===== src/rtl/uart_pkg.sv =====
`default_nettype none
// ---------------------------------------------------------------------------
// uart_pkg : shared state encoding and default sizing for the UART receiver
// Revision : 1.0
// ---------------------------------------------------------------------------
package uart_pkg;

  typedef enum logic [2:0] {IDLE, START, DATA, PARITY, STOP} rx_state_e;

  localparam int DefaultOverSample = 8;
  localparam int DefaultDataBits   = 8;

endpackage
`default_nettype wire


===== src/rtl/uart_rx_sync.sv =====
`default_nettype none
// ---------------------------------------------------------------------------
// uart_rx_sync : two-flop synchroniser for the serial line plus falling-edge detect
// Revision     : 1.0
// ---------------------------------------------------------------------------
module uart_rx_sync
  import uart_pkg::*;
(
  input  logic i_clk,
  input  logic i_rst_n,
  input  logic i_rx,
  output logic o_rx_s,
  output logic o_rx_fall
);

  logic r_meta;
  logic r_sync;
  logic r_prev;

  // All flops reset high so an idle line never looks like a start edge.
  always_ff @(posedge i_clk or negedge i_rst_n) begin
    if (!i_rst_n) begin
      r_meta <= 1'b1;
      r_sync <= 1'b1;
      r_prev <= 1'b1;
    end else begin
      r_meta <= i_rx;
      r_sync <= r_meta;
      r_prev <= r_sync;
    end
  end

  assign o_rx_s    = r_sync;
  assign o_rx_fall = r_prev & ~r_sync;

endmodule
`default_nettype wire


===== src/rtl/uart_rx.sv =====
`default_nettype none
// ---------------------------------------------------------------------------
// uart_rx : oversampling UART receiver with valid/ready output and error pulses
//           Optional even parity when UART_RX_PARITY_EN is defined.
// Revision: 1.0
// ---------------------------------------------------------------------------
module uart_rx
  import uart_pkg::*;
#(
  parameter int OverSample = DefaultOverSample,
  parameter int DataBits   = DefaultDataBits
) (
  input  logic                i_clk,
  input  logic                i_rst_n,
  input  logic                i_en,
  input  logic                i_tick,
  input  logic                i_rx,
  output logic [DataBits-1:0] o_data,
  output logic                o_valid,
  input  logic                i_ready,
  output logic                o_frame_err,
  output logic                o_overrun,
`ifdef UART_RX_PARITY_EN
  output logic                o_parity_err,
`endif
  output logic                o_busy
);

  localparam int TCNT_W = $clog2(OverSample);
  localparam int BCNT_W = $clog2(DataBits);

  localparam logic [TCNT_W-1:0] c_tick_half = TCNT_W'(OverSample / 2 - 1);
  localparam logic [TCNT_W-1:0] c_tick_last = TCNT_W'(OverSample - 1);
  localparam logic [BCNT_W-1:0] c_bit_last  = BCNT_W'(DataBits - 1);

  logic w_rx_s;
  logic w_rx_fall;

  uart_rx_sync u_sync (
    .i_clk     (i_clk),
    .i_rst_n   (i_rst_n),
    .i_rx      (i_rx),
    .o_rx_s    (w_rx_s),
    .o_rx_fall (w_rx_fall)
  );

  rx_state_e           r_state;
  logic [TCNT_W-1:0]   r_tcnt;
  logic [BCNT_W-1:0]   r_bcnt;
  logic [DataBits-1:0] r_shift;
  logic [DataBits-1:0] r_data;
  logic                r_valid;
  logic                r_frame_err;
  logic                r_overrun;
  logic                w_bit_done;
  logic                w_half_done;
  logic                w_par_ok;

  assign w_bit_done  = i_tick && (r_tcnt == c_tick_last);
  assign w_half_done = i_tick && (r_tcnt == c_tick_half);

`ifdef UART_RX_PARITY_EN
  logic r_par_bad;
  logic r_parity_err;
  assign w_par_ok     = ~r_par_bad;
  assign o_parity_err = r_parity_err;
`else
  assign w_par_ok = 1'b1;
`endif

  always_ff @(posedge i_clk or negedge i_rst_n) begin
    if (!i_rst_n) begin
      r_state     <= IDLE;
      r_tcnt      <= '0;
      r_bcnt      <= '0;
      r_shift     <= '0;
      r_data      <= '0;
      r_valid     <= 1'b0;
      r_frame_err <= 1'b0;
      r_overrun   <= 1'b0;
`ifdef UART_RX_PARITY_EN
      r_par_bad    <= 1'b0;
      r_parity_err <= 1'b0;
`endif
    end else begin
      r_frame_err <= 1'b0;
      r_overrun   <= 1'b0;
`ifdef UART_RX_PARITY_EN
      r_parity_err <= 1'b0;
`endif
      // Consumption first; a word loaded below in the same cycle overrides it.
      if (r_valid && i_ready) r_valid <= 1'b0;

      if (!i_en) begin
        r_state <= IDLE;
        r_tcnt  <= '0;
        r_bcnt  <= '0;
      end else begin
        case (r_state)
          IDLE: begin
            if (w_rx_fall) begin
              r_state <= START;
              r_tcnt  <= '0;
            end
          end
          START: begin
            if (w_half_done) begin
              r_tcnt  <= '0;
              r_bcnt  <= '0;
              r_state <= w_rx_s ? IDLE : DATA;
            end else if (i_tick) begin
              r_tcnt <= r_tcnt + 1'b1;
            end
          end
          DATA: begin
            if (w_bit_done) begin
              r_tcnt  <= '0;
              r_shift <= {w_rx_s, r_shift[DataBits-1:1]};
              if (r_bcnt == c_bit_last) begin
`ifdef UART_RX_PARITY_EN
                r_state <= PARITY;
`else
                r_state <= STOP;
`endif
              end else begin
                r_bcnt <= r_bcnt + 1'b1;
              end
            end else if (i_tick) begin
              r_tcnt <= r_tcnt + 1'b1;
            end
          end
`ifdef UART_RX_PARITY_EN
          PARITY: begin
            if (w_bit_done) begin
              r_tcnt    <= '0;
              r_par_bad <= ^{r_shift, w_rx_s};
              r_state   <= STOP;
            end else if (i_tick) begin
              r_tcnt <= r_tcnt + 1'b1;
            end
          end
`endif
          STOP: begin
            if (w_bit_done) begin
              r_tcnt  <= '0;
              r_state <= IDLE;
`ifdef UART_RX_PARITY_EN
              r_parity_err <= r_par_bad;
`endif
              if (!w_rx_s) begin
                r_frame_err <= 1'b1;
              end else if (w_par_ok) begin
                if (!r_valid || i_ready) begin
                  r_data  <= r_shift;
                  r_valid <= 1'b1;
                end else begin
                  r_overrun <= 1'b1;
                end
              end
            end else if (i_tick) begin
              r_tcnt <= r_tcnt + 1'b1;
            end
          end
          default: begin
            r_state <= IDLE;
            r_tcnt  <= '0;
          end
        endcase
      end
    end
  end

  assign o_data      = r_data;
  assign o_valid     = r_valid;
  assign o_frame_err = r_frame_err;
  assign o_overrun   = r_overrun;
  assign o_busy      = (r_state != IDLE);

endmodule
`default_nettype wire


===== config.mk =====
export PLATFORM = asap7
export DESIGN_NAME = uart_rx
export DESIGN_NICKNAME = d
export VERILOG_FILES = /design/src/rtl/uart_pkg.sv /design/src/rtl/uart_rx_sync.sv /design/src/rtl/uart_rx.sv
export SDC_FILE = /design/constraint.sdc
export NUM_CORES = 1
export LEC_CHECK = 0
export BUFFER_PORTS_ARGS = -buffer_cell BUFx2_ASAP7_75t_R
export CAP_MARGIN = 10
export CORE_AREA = 3 3 9.7 9.9
export CORNER = TC
export DETAILED_ROUTE_END_ITERATION = 7
export DIE_AREA = 0 0 12.7 12.9
export PLACE_DENSITY = 0.73
export SLEW_MARGIN = 40
export SYNTH_ARGS = -nofsm -noshare
export SYNTH_HDL_FRONTEND = slang
export SYNTH_SLANG_ARGS = --single-unit

===== constraint.sdc =====
# times in ps, capacitances in fF
create_clock -name i_clk -period 240 [get_ports i_clk]
set_clock_uncertainty 15 [all_clocks]
set_input_delay 12 -clock i_clk [delete_from_list [all_inputs] [get_ports i_clk]]
set_output_delay 12 -clock i_clk [all_outputs]
set_load 10 [all_outputs]

Word level (Yosys, flattened, before mapping)
Cells that the tools add are included.
{"block": "op_classes", "n_addsub": 2, "n_eq_ne": 13, "mux": 34, "bitwise_logic": 2, "reduce_logical": 12}
{"operator": "3-bit two-way mux", "count": 15}
{"operator": "1-bit two-way mux", "count": 15}
{"operator": "3-bit inequality test (second input constant)", "count": 5}
{"operator": "3-bit one-hot mux with 4 select lines", "count": 1}
{"operator": "5-bit AND reduction", "count": 2}
{"operator": "3-bit equality test (second input constant)", "count": 3}
{"operator": "3-bit one-hot mux with 3 select lines", "count": 1}
{"operator": "3-bit by 1-bit adder with 3-bit output (second input constant)", "count": 2}
{"operator": "3-bit by 2-bit equality test with 1-bit output (second input constant)", "count": 2}
{"operator": "3-bit one-hot mux with 2 select lines", "count": 1}
{"operator": "4-bit AND reduction", "count": 1}
{"operator": "3-bit by 1-bit equality test with 1-bit output (second input constant)", "count": 1}
{"operator": "1-bit logical AND", "count": 3}
{"operator": "3-bit logical NOT", "count": 1}
{"operator": "3-bit by 1-bit inequality test with 1-bit output (second input constant)", "count": 1}
{"operator": "3-bit by 2-bit inequality test with 1-bit output (second input constant)", "count": 1}
{"operator": "3-bit AND reduction", "count": 1}
{"operator": "3-bit nonzero test", "count": 1}
{"operator": "2-bit two-way mux", "count": 1}
{"operator": "2-bit OR reduction", "count": 1}
{"operator": "1-bit bitwise AND", "count": 1}
{"operator": "1-bit logical NOT", "count": 1}
{"operator": "1-bit logical OR", "count": 1}
{"operator": "1-bit inverter", "count": 1}
{"block": "word_totals", "reg_bits": 31, "input_bits": 6}

Longest topological paths before layout
Gate-level depths: netlist of run 1.
{"block": "depth", "ltp_word": 7, "mapped_depth": 7}

Hierarchy
A second synthesis of run 1 with hierarchy kept.
{"block": "unflattened", "cells_unflattened": 171, "area_unflattened_um2": 24.538}
{"mod": "uart_rx", "instances": 1, "cells_each": 164, "area_per_inst_um2": 23.080, "seq_area_each_um2": 10.614}
{"mod": "uart_rx_sync", "instances": 1, "cells_each": 7, "area_per_inst_um2": 1.458, "seq_area_each_um2": 1.137}

Worst setup path after synthesis of run 1
Ideal clock, no wire load.
{"block": "synth_timing", "path_kind": "reg2reg", "startpoint": "reg r_state[0]", "endpoint": "reg r_data[0] (netlist: o_data[0])", "t_arrival_ps": 224.2, "required_ps": 199.3, "slack_ps": -24.9, "stages_incl_launch_ff": 7, "cell_sequence": "DFFASRHQNx1 BUFx6f INVx2 OR4x2 OR4x1 AND2x2 AOI21x1"}
{"block": "synth_via", "elab_chain_len": 2}
{"item": "start, declared", "line_no": "uart_rx.sv:47", "source": "rx_state_e r_state;"}
{"item": "start signal, assigned", "line_no": "uart_rx.sv:110", "source": "r_state <= w_rx_s ? IDLE : DATA;"}
{"item": "3-bit equality test", "line_no": "uart_rx.sv:99", "source": "case (r_state)"}
{"item": "5-bit AND reduction (no line)"}
{"item": "end signal, assigned", "line_no": "uart_rx.sv:154", "source": "r_data <= r_shift;"}
{"item": "end, declared", "line_no": "uart_rx.sv:51", "source": "logic [DataBits-1:0] r_data;"}
Every way passes these cells.
A chain may end at the register's enable or synchronous reset.

Worst setup path after layout of run 1
{"block": "layout_timing", "startpoint": "reg r_state[0]", "endpoint": "reg r_state[1]"}
{"block": "layout_via", "elab_chain_len": 3, "elab_cells_between_ends": 12, "classes_between": "eq/ne (8); mux (2); reduce/logical (2)"}
{"item": "3-bit by 2-bit equality test with 1-bit output, or another cell as far along", "line_no": "uart_rx.sv:99"}
{"item": "3-bit inequality test (no line), or another cell as far along"}
{"item": "5-bit AND reduction (no line) or 3-bit two-way mux (tied branches)"}
Parallel ways exist; a longest one is shown, timed or not.

==> reports/metrics.csv, run 1 <==
metric;value;unit
Synthesis Warnings;1;
Post-DP HPWL;347.5;µm
WP data required;259;ps
max cap viols;0;
CTS Buf Count;5;
Routed Antenna Nets;0;
Slew Limit Fails;0;
P per Cell Area;14220;nW/µm²
Clock transition at path regs;30;ps
number of synthesized register bits;31;
GR Util All Layers;0.03580;
# setup viols final;27;
outcome;finished with violations;
most frequent cell after synthesis;DFFASRHQNx1;
cells on worst reg2reg path;7;
terminus of the critical flop-to-flop path;r_state[1];
fin nets;253;
RSZ-0062 raised after global routing;true;
Num Clock Sinks;31;
crit-path max FO;7;
Horiz. Die Dim;12.70;µm
Final GP Congestion;0.5279;
CP endpoint;r_state[1];
I/O pin count;18;
Initial Util;0.5339;
clock root buffer master;BUFx2;
post-route setup slack;-35.43;ps
worst r2r src;r_state[0];
min cycle time layout;275.4;ps
drc violations;0;
Congestion Overflow GR;0;
die area;163.8;µm²
post-DR wirelength/cell;1.624;µm
Synth top area share;0.5114;
number of hold violations in the final report;0;
Synth Area per Inst;0.1482;µm²
Tcrit/Tclk final;1.148;
failing checks;negative setup slack;
first-pass GRT wire length;762;µm
Peak VDD IR;0.003685;V
vias in the first global route;1573;
Row Count;24;
drt via density;5.847;
Final Routed Wirelength;479;µm
post-synthesis sequential area ratio;0.5114;
Pre-Repair DR Iteration Count;4;
Setup CP Type;reg2reg;
ys async rst share;1.000;
synthesized area;22.98;µm²
# diodes;0;
H-Tree Depth;2;
Area contributors post-synth;DFFASRHQNx1 (51%), AOI21x1 (7.6%), AND2x2 (6.5%);
Core ar.;43.04;µm²
Hold Path Class;in2async;
Die H;12.90;µm
routed vias;1725;
ys flop type;DFFASRHQNx1;
drt initial violations;57;
Synth-to-Final Area Change;37.18;%
Worst Setup SP;r_state[0];
cell taking the most area after synthesis;DFFASRHQNx1;
Mapped Cells;155;
reg-to-reg slack, setup;-35;ps
largest net degree at the start of global routing;23;
worst skew pair latency;50;ps
Tightest Pin Transition;103.1;ps
synth cell count leaders;DFFASRHQNx1 (31), INVx1 (26), AND2x2 (17);
Max Fclk;3631;MHz
Bufs on Longest Clock Path;2;
Leak;0.02799;µW
worst path arrival time;295;ps
share of layout cells above drive strength 1;0.4332;
CTS tree;built;
slew margin rel.;0.6779;
setup_tns;-640.2;ps
crit path launch type;register;
Buffers on Ports;17;
DP Worst Slack;-43.43;ps
synth unique cells;28;
CP Capture Type;register;
## cells in the final DEF, fill, tap and decap left out, types with 4 or more instances in the layout
cell         count
AND4x1           7
AND2x4           6
BUFx6f           5
NAND2x1          4
OR3x1            6
AO21x1           8
BUFx3           25
AOI21x1         15
DFFASRHQNx1     31
BUFx2           35
TIEHIx1         31
INVx1           25
AND4x2           4
AND2x2          11
## sequential cells by signal (all words and copies together) (netlist names)
| signal | flops |
|---|---|
| r_bcnt | 3 |
| o_data | 8 |
| o_frame_err | 1 |
| u_sync.r_prev | 1 |
| o_overrun | 1 |
| r_state | 3 |
| r_tcnt | 3 |
| o_valid | 1 |
| r_shift | 8 |
| u_sync.r_meta | 1 |
| u_sync.o_rx_s | 1 |
## power by group
part | internal, µW | leakage, µW | switching, µW
Clock | 52.4 | 0.000887 | 49.7
Combinational | 99.5 | 0.0215 | 103
Sequential | 134 | 0.00562 | 9.83
## how the worst min path moves through the flow
stage | startpoint | endpoint | slack [ps] | cells past startpoint
6_report | i_rst_n | r_shift[0] | 2 | 5
5_1_grt | i_rst_n | o_data[3] | 4 | 5
3_5_place_dp | i_rx | u_sync.r_meta | 3 | 1
4_1_cts | i_tick | r_tcnt[0] | 1 | 4
3_3_place_gp | i_rx | u_sync.r_meta | 3 | 1
2_1_floorplan | i_rst_n | u_sync.o_rx_s | -30 | 0
## stage by stage
stage               total power (µW)  instance area, µm²  instances  hold slack (ps)    util
finish                         448.2               31.52        295            2.378  0.7324
global route                   462.1               31.52        295            3.777  0.7324
CTS                            443.8               30.98        293           0.9643  0.7199
detailed placement             327.8               28.72        270            2.662  0.6673
global placement               322.7               28.72        270            2.552  0.6673
floorplan                      291.2               24.45        185           -29.67       -
## logic make-up after synthesis
family          Yosys count  share of synthesized area
simple gates             56                     0.2329
compound gates           33                     0.1631
flops                    31                     0.5114
other cells               1                   0.001904
xor+xnor                  1                   0.006980
buf+inv                  33                    0.08376
## layer usage
metal  wire length [µm]  vias to the layer above  global-route usage
M1                    -                      672                   -
M2                  176                      937             0.07675
M3                  245                      104             0.07119
M4                   46                       12             0.01602
M5                   10                        0            0.009385
M6                    0                        0                   0
M7                    0                        -                   0
## worst max-delay path: stages, from the launching register on
cell and delay [ps]:
DFFASRHQNx1 67, BUFx3 29, BUFx6f 19, AND4x2 37
OA21x2 26, AOI221x1 24, NAND2x1 19, OA21x2 23
## layout make-up
type | count | area (µm²)
Tap cell | 48 | 1.400
Clock buffer | 7 | 0.7436
Multi-Input combinational cell | 90 | 9.871
Sequential cell | 31 | 11.75
Inverter | 28 | 1.298
Timing Repair Buffer | 60 | 5.103
Fill cell | 221 | 11.52
Tie cell | 31 | 1.356
## repair_timing
item | in CTS | in global routing
endpoints found under the hold margin | 28 | 3
pin swaps | 10 | 2
setup endpoints to repair | 27 | 28
hold buffers | 12 | 2
setup buffers | 4 | 1
gates resized for setup | 8 | 8
cloned | 0 | 0
Power figures use the tool's default switching activity.
==> run 2, diff against run 1 <==
- BUFFER_PORTS_ARGS: -buffer_cell BUFx2_ASAP7_75t_R -> not set
- CORE_AREA: 3 3 9.7 9.9 -> 3 3 9.6 9.8
- CTS_CLUSTER_SIZE: not set -> 12
- DIE_AREA: 0 0 12.7 12.9 -> 0 0 12.6 12.8
- DONT_BUFFER_PORTS: not set -> 1
- PLACE_DENSITY: 0.73 -> 0.71
==> run 2 against run 1 <==
Effect of this change: the run still ends with negative setup slack unresolved; clock power barely moved; wire length fell by 3.3%; design area fell by 2.1%; largest cell class unchanged; first-iteration DRC count is 26% lower; total power rose by 1.6%; critical path depth fell by 2; global-route usage about the same; sequential share of layout area is 0.79 points higher; highest routed layer unchanged; fmax increased by 0.48%; non-clock buffer count down 8.
==> reports/metrics.csv, run 2 (synthesis gave the netlist of run 1 again) <==
metric;value;unit;change
drt via density;5.785;;was 5.847
Bufs on Longest Clock Path;2;;unchanged
M2 Wirelength;178;µm;was 176 µm
worst skew pair latency;51;ps;was 50 ps
Routed M3 length;237;µm;was 245 µm
largest net degree at the start of global routing;29;;was 23
Peak VDD IR;0.003501;V;was 0.003685 V
H-Tree Depth;2;;unchanged
fin nets;245;;was 253
Slew Limit Fails;0;;unchanged
# diodes;0;;unchanged
Hold Path Class;in2reg;;was in2async
area of the multi-input gates;9.710;µm²;was 9.871 µm²
Clock transition at path regs;31;ps;was 30 ps
worst r2r src;r_state[1];;was r_state[0]
Max Fclk;3648;MHz;was 3631 MHz
drc violations;0;;unchanged
CTS tree;built;;unchanged
Worst Setup SP;r_state[1];;was r_state[0]
Die H;12.80;µm;was 12.90 µm
Post-DP HPWL;339.9;µm;was 347.5 µm
share of layout cells above drive strength 1;0.4292;;was 0.4332
crit-path max FO;8;;was 7
number of hold violations in the final report;0;;unchanged
crit path launch type;register;;unchanged
fin cells;288;;was 295
Register Area;11.75;µm²;unchanged
drt initial violations;42;;was 57
first-pass GRT wire length;765;µm;was 762 µm
Tightest Pin Transition;124.2;ps;was 103.1 ps
Congestion Overflow GR;0;;unchanged
slew margin rel.;0.6120;;was 0.6779
max cap viols;0;;unchanged
worst path arrival time;290;ps;was 295 ps
Final GP Congestion;0.5134;;was 0.5279
CTS Buf Count;5;;unchanged
P per Cell Area;14750;nW/µm²;was 14220 nW/µm²
outcome;finished with violations;;unchanged
# setup viols final;28;;was 27
I/O pin count;18;;unchanged
vias in the first global route;1645;;was 1573
Num Clock Sinks;31;;unchanged
min cycle time layout;274.1;ps;was 275.4 ps
Row Count;24;;unchanged
failing checks;negative setup slack;;unchanged
routed vias;1666;;was 1725
post-route setup slack;-34.11;ps;was -35.43 ps
Routed Antenna Nets;0;;unchanged
fin area;30.87;µm²;was 31.52 µm²
hold_sp;i_tick;;
commonest non-fill, non-tap cells in the layout;DFFASRHQNx1 (31), TIEHIx1 (31), BUFx3 (27);;was BUFx2 (35), DFFASRHQNx1 (31), TIEHIx1 (31)
Filler cells;195;;was 221
GR Util All Layers;0.03571;;was 0.03580
clock root buffer master;BUFx2;;unchanged
Pre-Repair DR Iteration Count;2;;was 4
post-DR wirelength/cell;1.608;µm;was 1.624 µm
Final Routed Wirelength;463;µm;was 479 µm
routed wl M4;35;µm;was 46 µm
RSZ-0062 raised after global routing;true;;unchanged
die area;161.3;µm²;was 163.8 µm²
Placement Cell Area;27.51;µm²;was 28.72 µm²
Cells after DPL;254;;was 270
Pwr Total;455.4;µW;was 448.2 µW
WP data required;256;ps;was 259 ps
Setup CP Type;reg2reg;;unchanged
CP Capture Type;register;;unchanged
Synth-to-Final Area Change;34.33;%;was 37.18%
Tcrit/Tclk final;1.142;;was 1.148
Core ar.;42.34;µm²;was 43.04 µm²
Horiz. Die Dim;12.60;µm;was 12.70 µm
Leak;0.02651;µW;was 0.02799 µW
Buffers on Ports;0;;was 17
Util after Layout;0.7290;;was 0.7324
Initial Util;0.5427;;was 0.5339
[run 2: cell types whose count changed in the layout (fill, tap and decap cells not counted), moves of 2 or more]
| cell | change |
|---|---|
| BUFx3 | +2 |
| BUFx2 | -9 |
| AND2x2 | +5 |
| AND2x4 | -5 |
[run 2: final cells by class]
| type | instances | share of cell area |
|---|---|---|
| sequential | 31 | 0.3807 |
| multi-input combinational | 90 | 0.3146 |
| timing repair buffer | 52 | 0.1450 |
| tap | 48 | 0.04535 |
| inverter | 28 | 0.04440 |
| tie | 31 | 0.04393 |
| clock buffer | 7 | 0.02315 |
| clock inverter | 1 | 0.002834 |
[run 2: worst paths after layout]
| kind | depth (start not counted) | slack, ps | end |
|---|---|---|---|
| worst max register to register | 5 | -34 | o_data[7] |
| worst max-delay path | 5 | -34 | o_data[7] |
| worst min-delay path | 4 | 3 | r_tcnt[1] |
| worst min register to register | 1 | 31 | u_sync.o_rx_s |
| min in group asynchronous | 6 | 15 | u_sync.r_meta |
| max in group asynchronous | 6 | 134 | r_shift[4] |
[run 2: stage by stage]
step	hold WS (ps)	worst slack, ps	setup TNS, ps
after global routing	2.061	-42.39	-782.2
after CTS	0.7051	-33.18	-624.6
after global placement	-23.08	-32.48	-537.3
after floorplan	-29.67	-21.87	-292.1
after detailed placement	-22.97	-37.76	-667.7
final	2.612	-34.11	-611.4
[run 2: metal layers]
layer | track usage | vias to the layer above | share of wire
M2 | 0.07463 | 900 | 0.38
M6 | 0 | 0 | 0
M4 | 0.01111 | 19 | 0.076
M1 | - | 657 | -
M7 | 0 | - | 0
M5 | 0.009983 | 0 | 0.028
M3 | 0.07595 | 90 | 0.51
[run 2: power by group]
part           total [µW]  internal, µW  switching [µW]
Combinational         207           103             104
Sequential            145           134            10.8
Clock                 103          50.9            52.5
Total                 455           288             167
[run 2: critical path, cell delays in order, from the launching register on]
cell and delay [ps]:
DFFASRHQNx1 81, INVx4 16, OR4x2 44, OR4x2 55
AND2x2 28, AOI21x1 12
[run 2: what timing repair did]
action,4_1_cts,5_1_grt
pin swaps,13,4
hold endpoints to repair,51,0
cloned,0,0
hold buffers,21,0
setup buffers,5,3
endpoints found under the setup margin,28,29
resized for setup,13,4
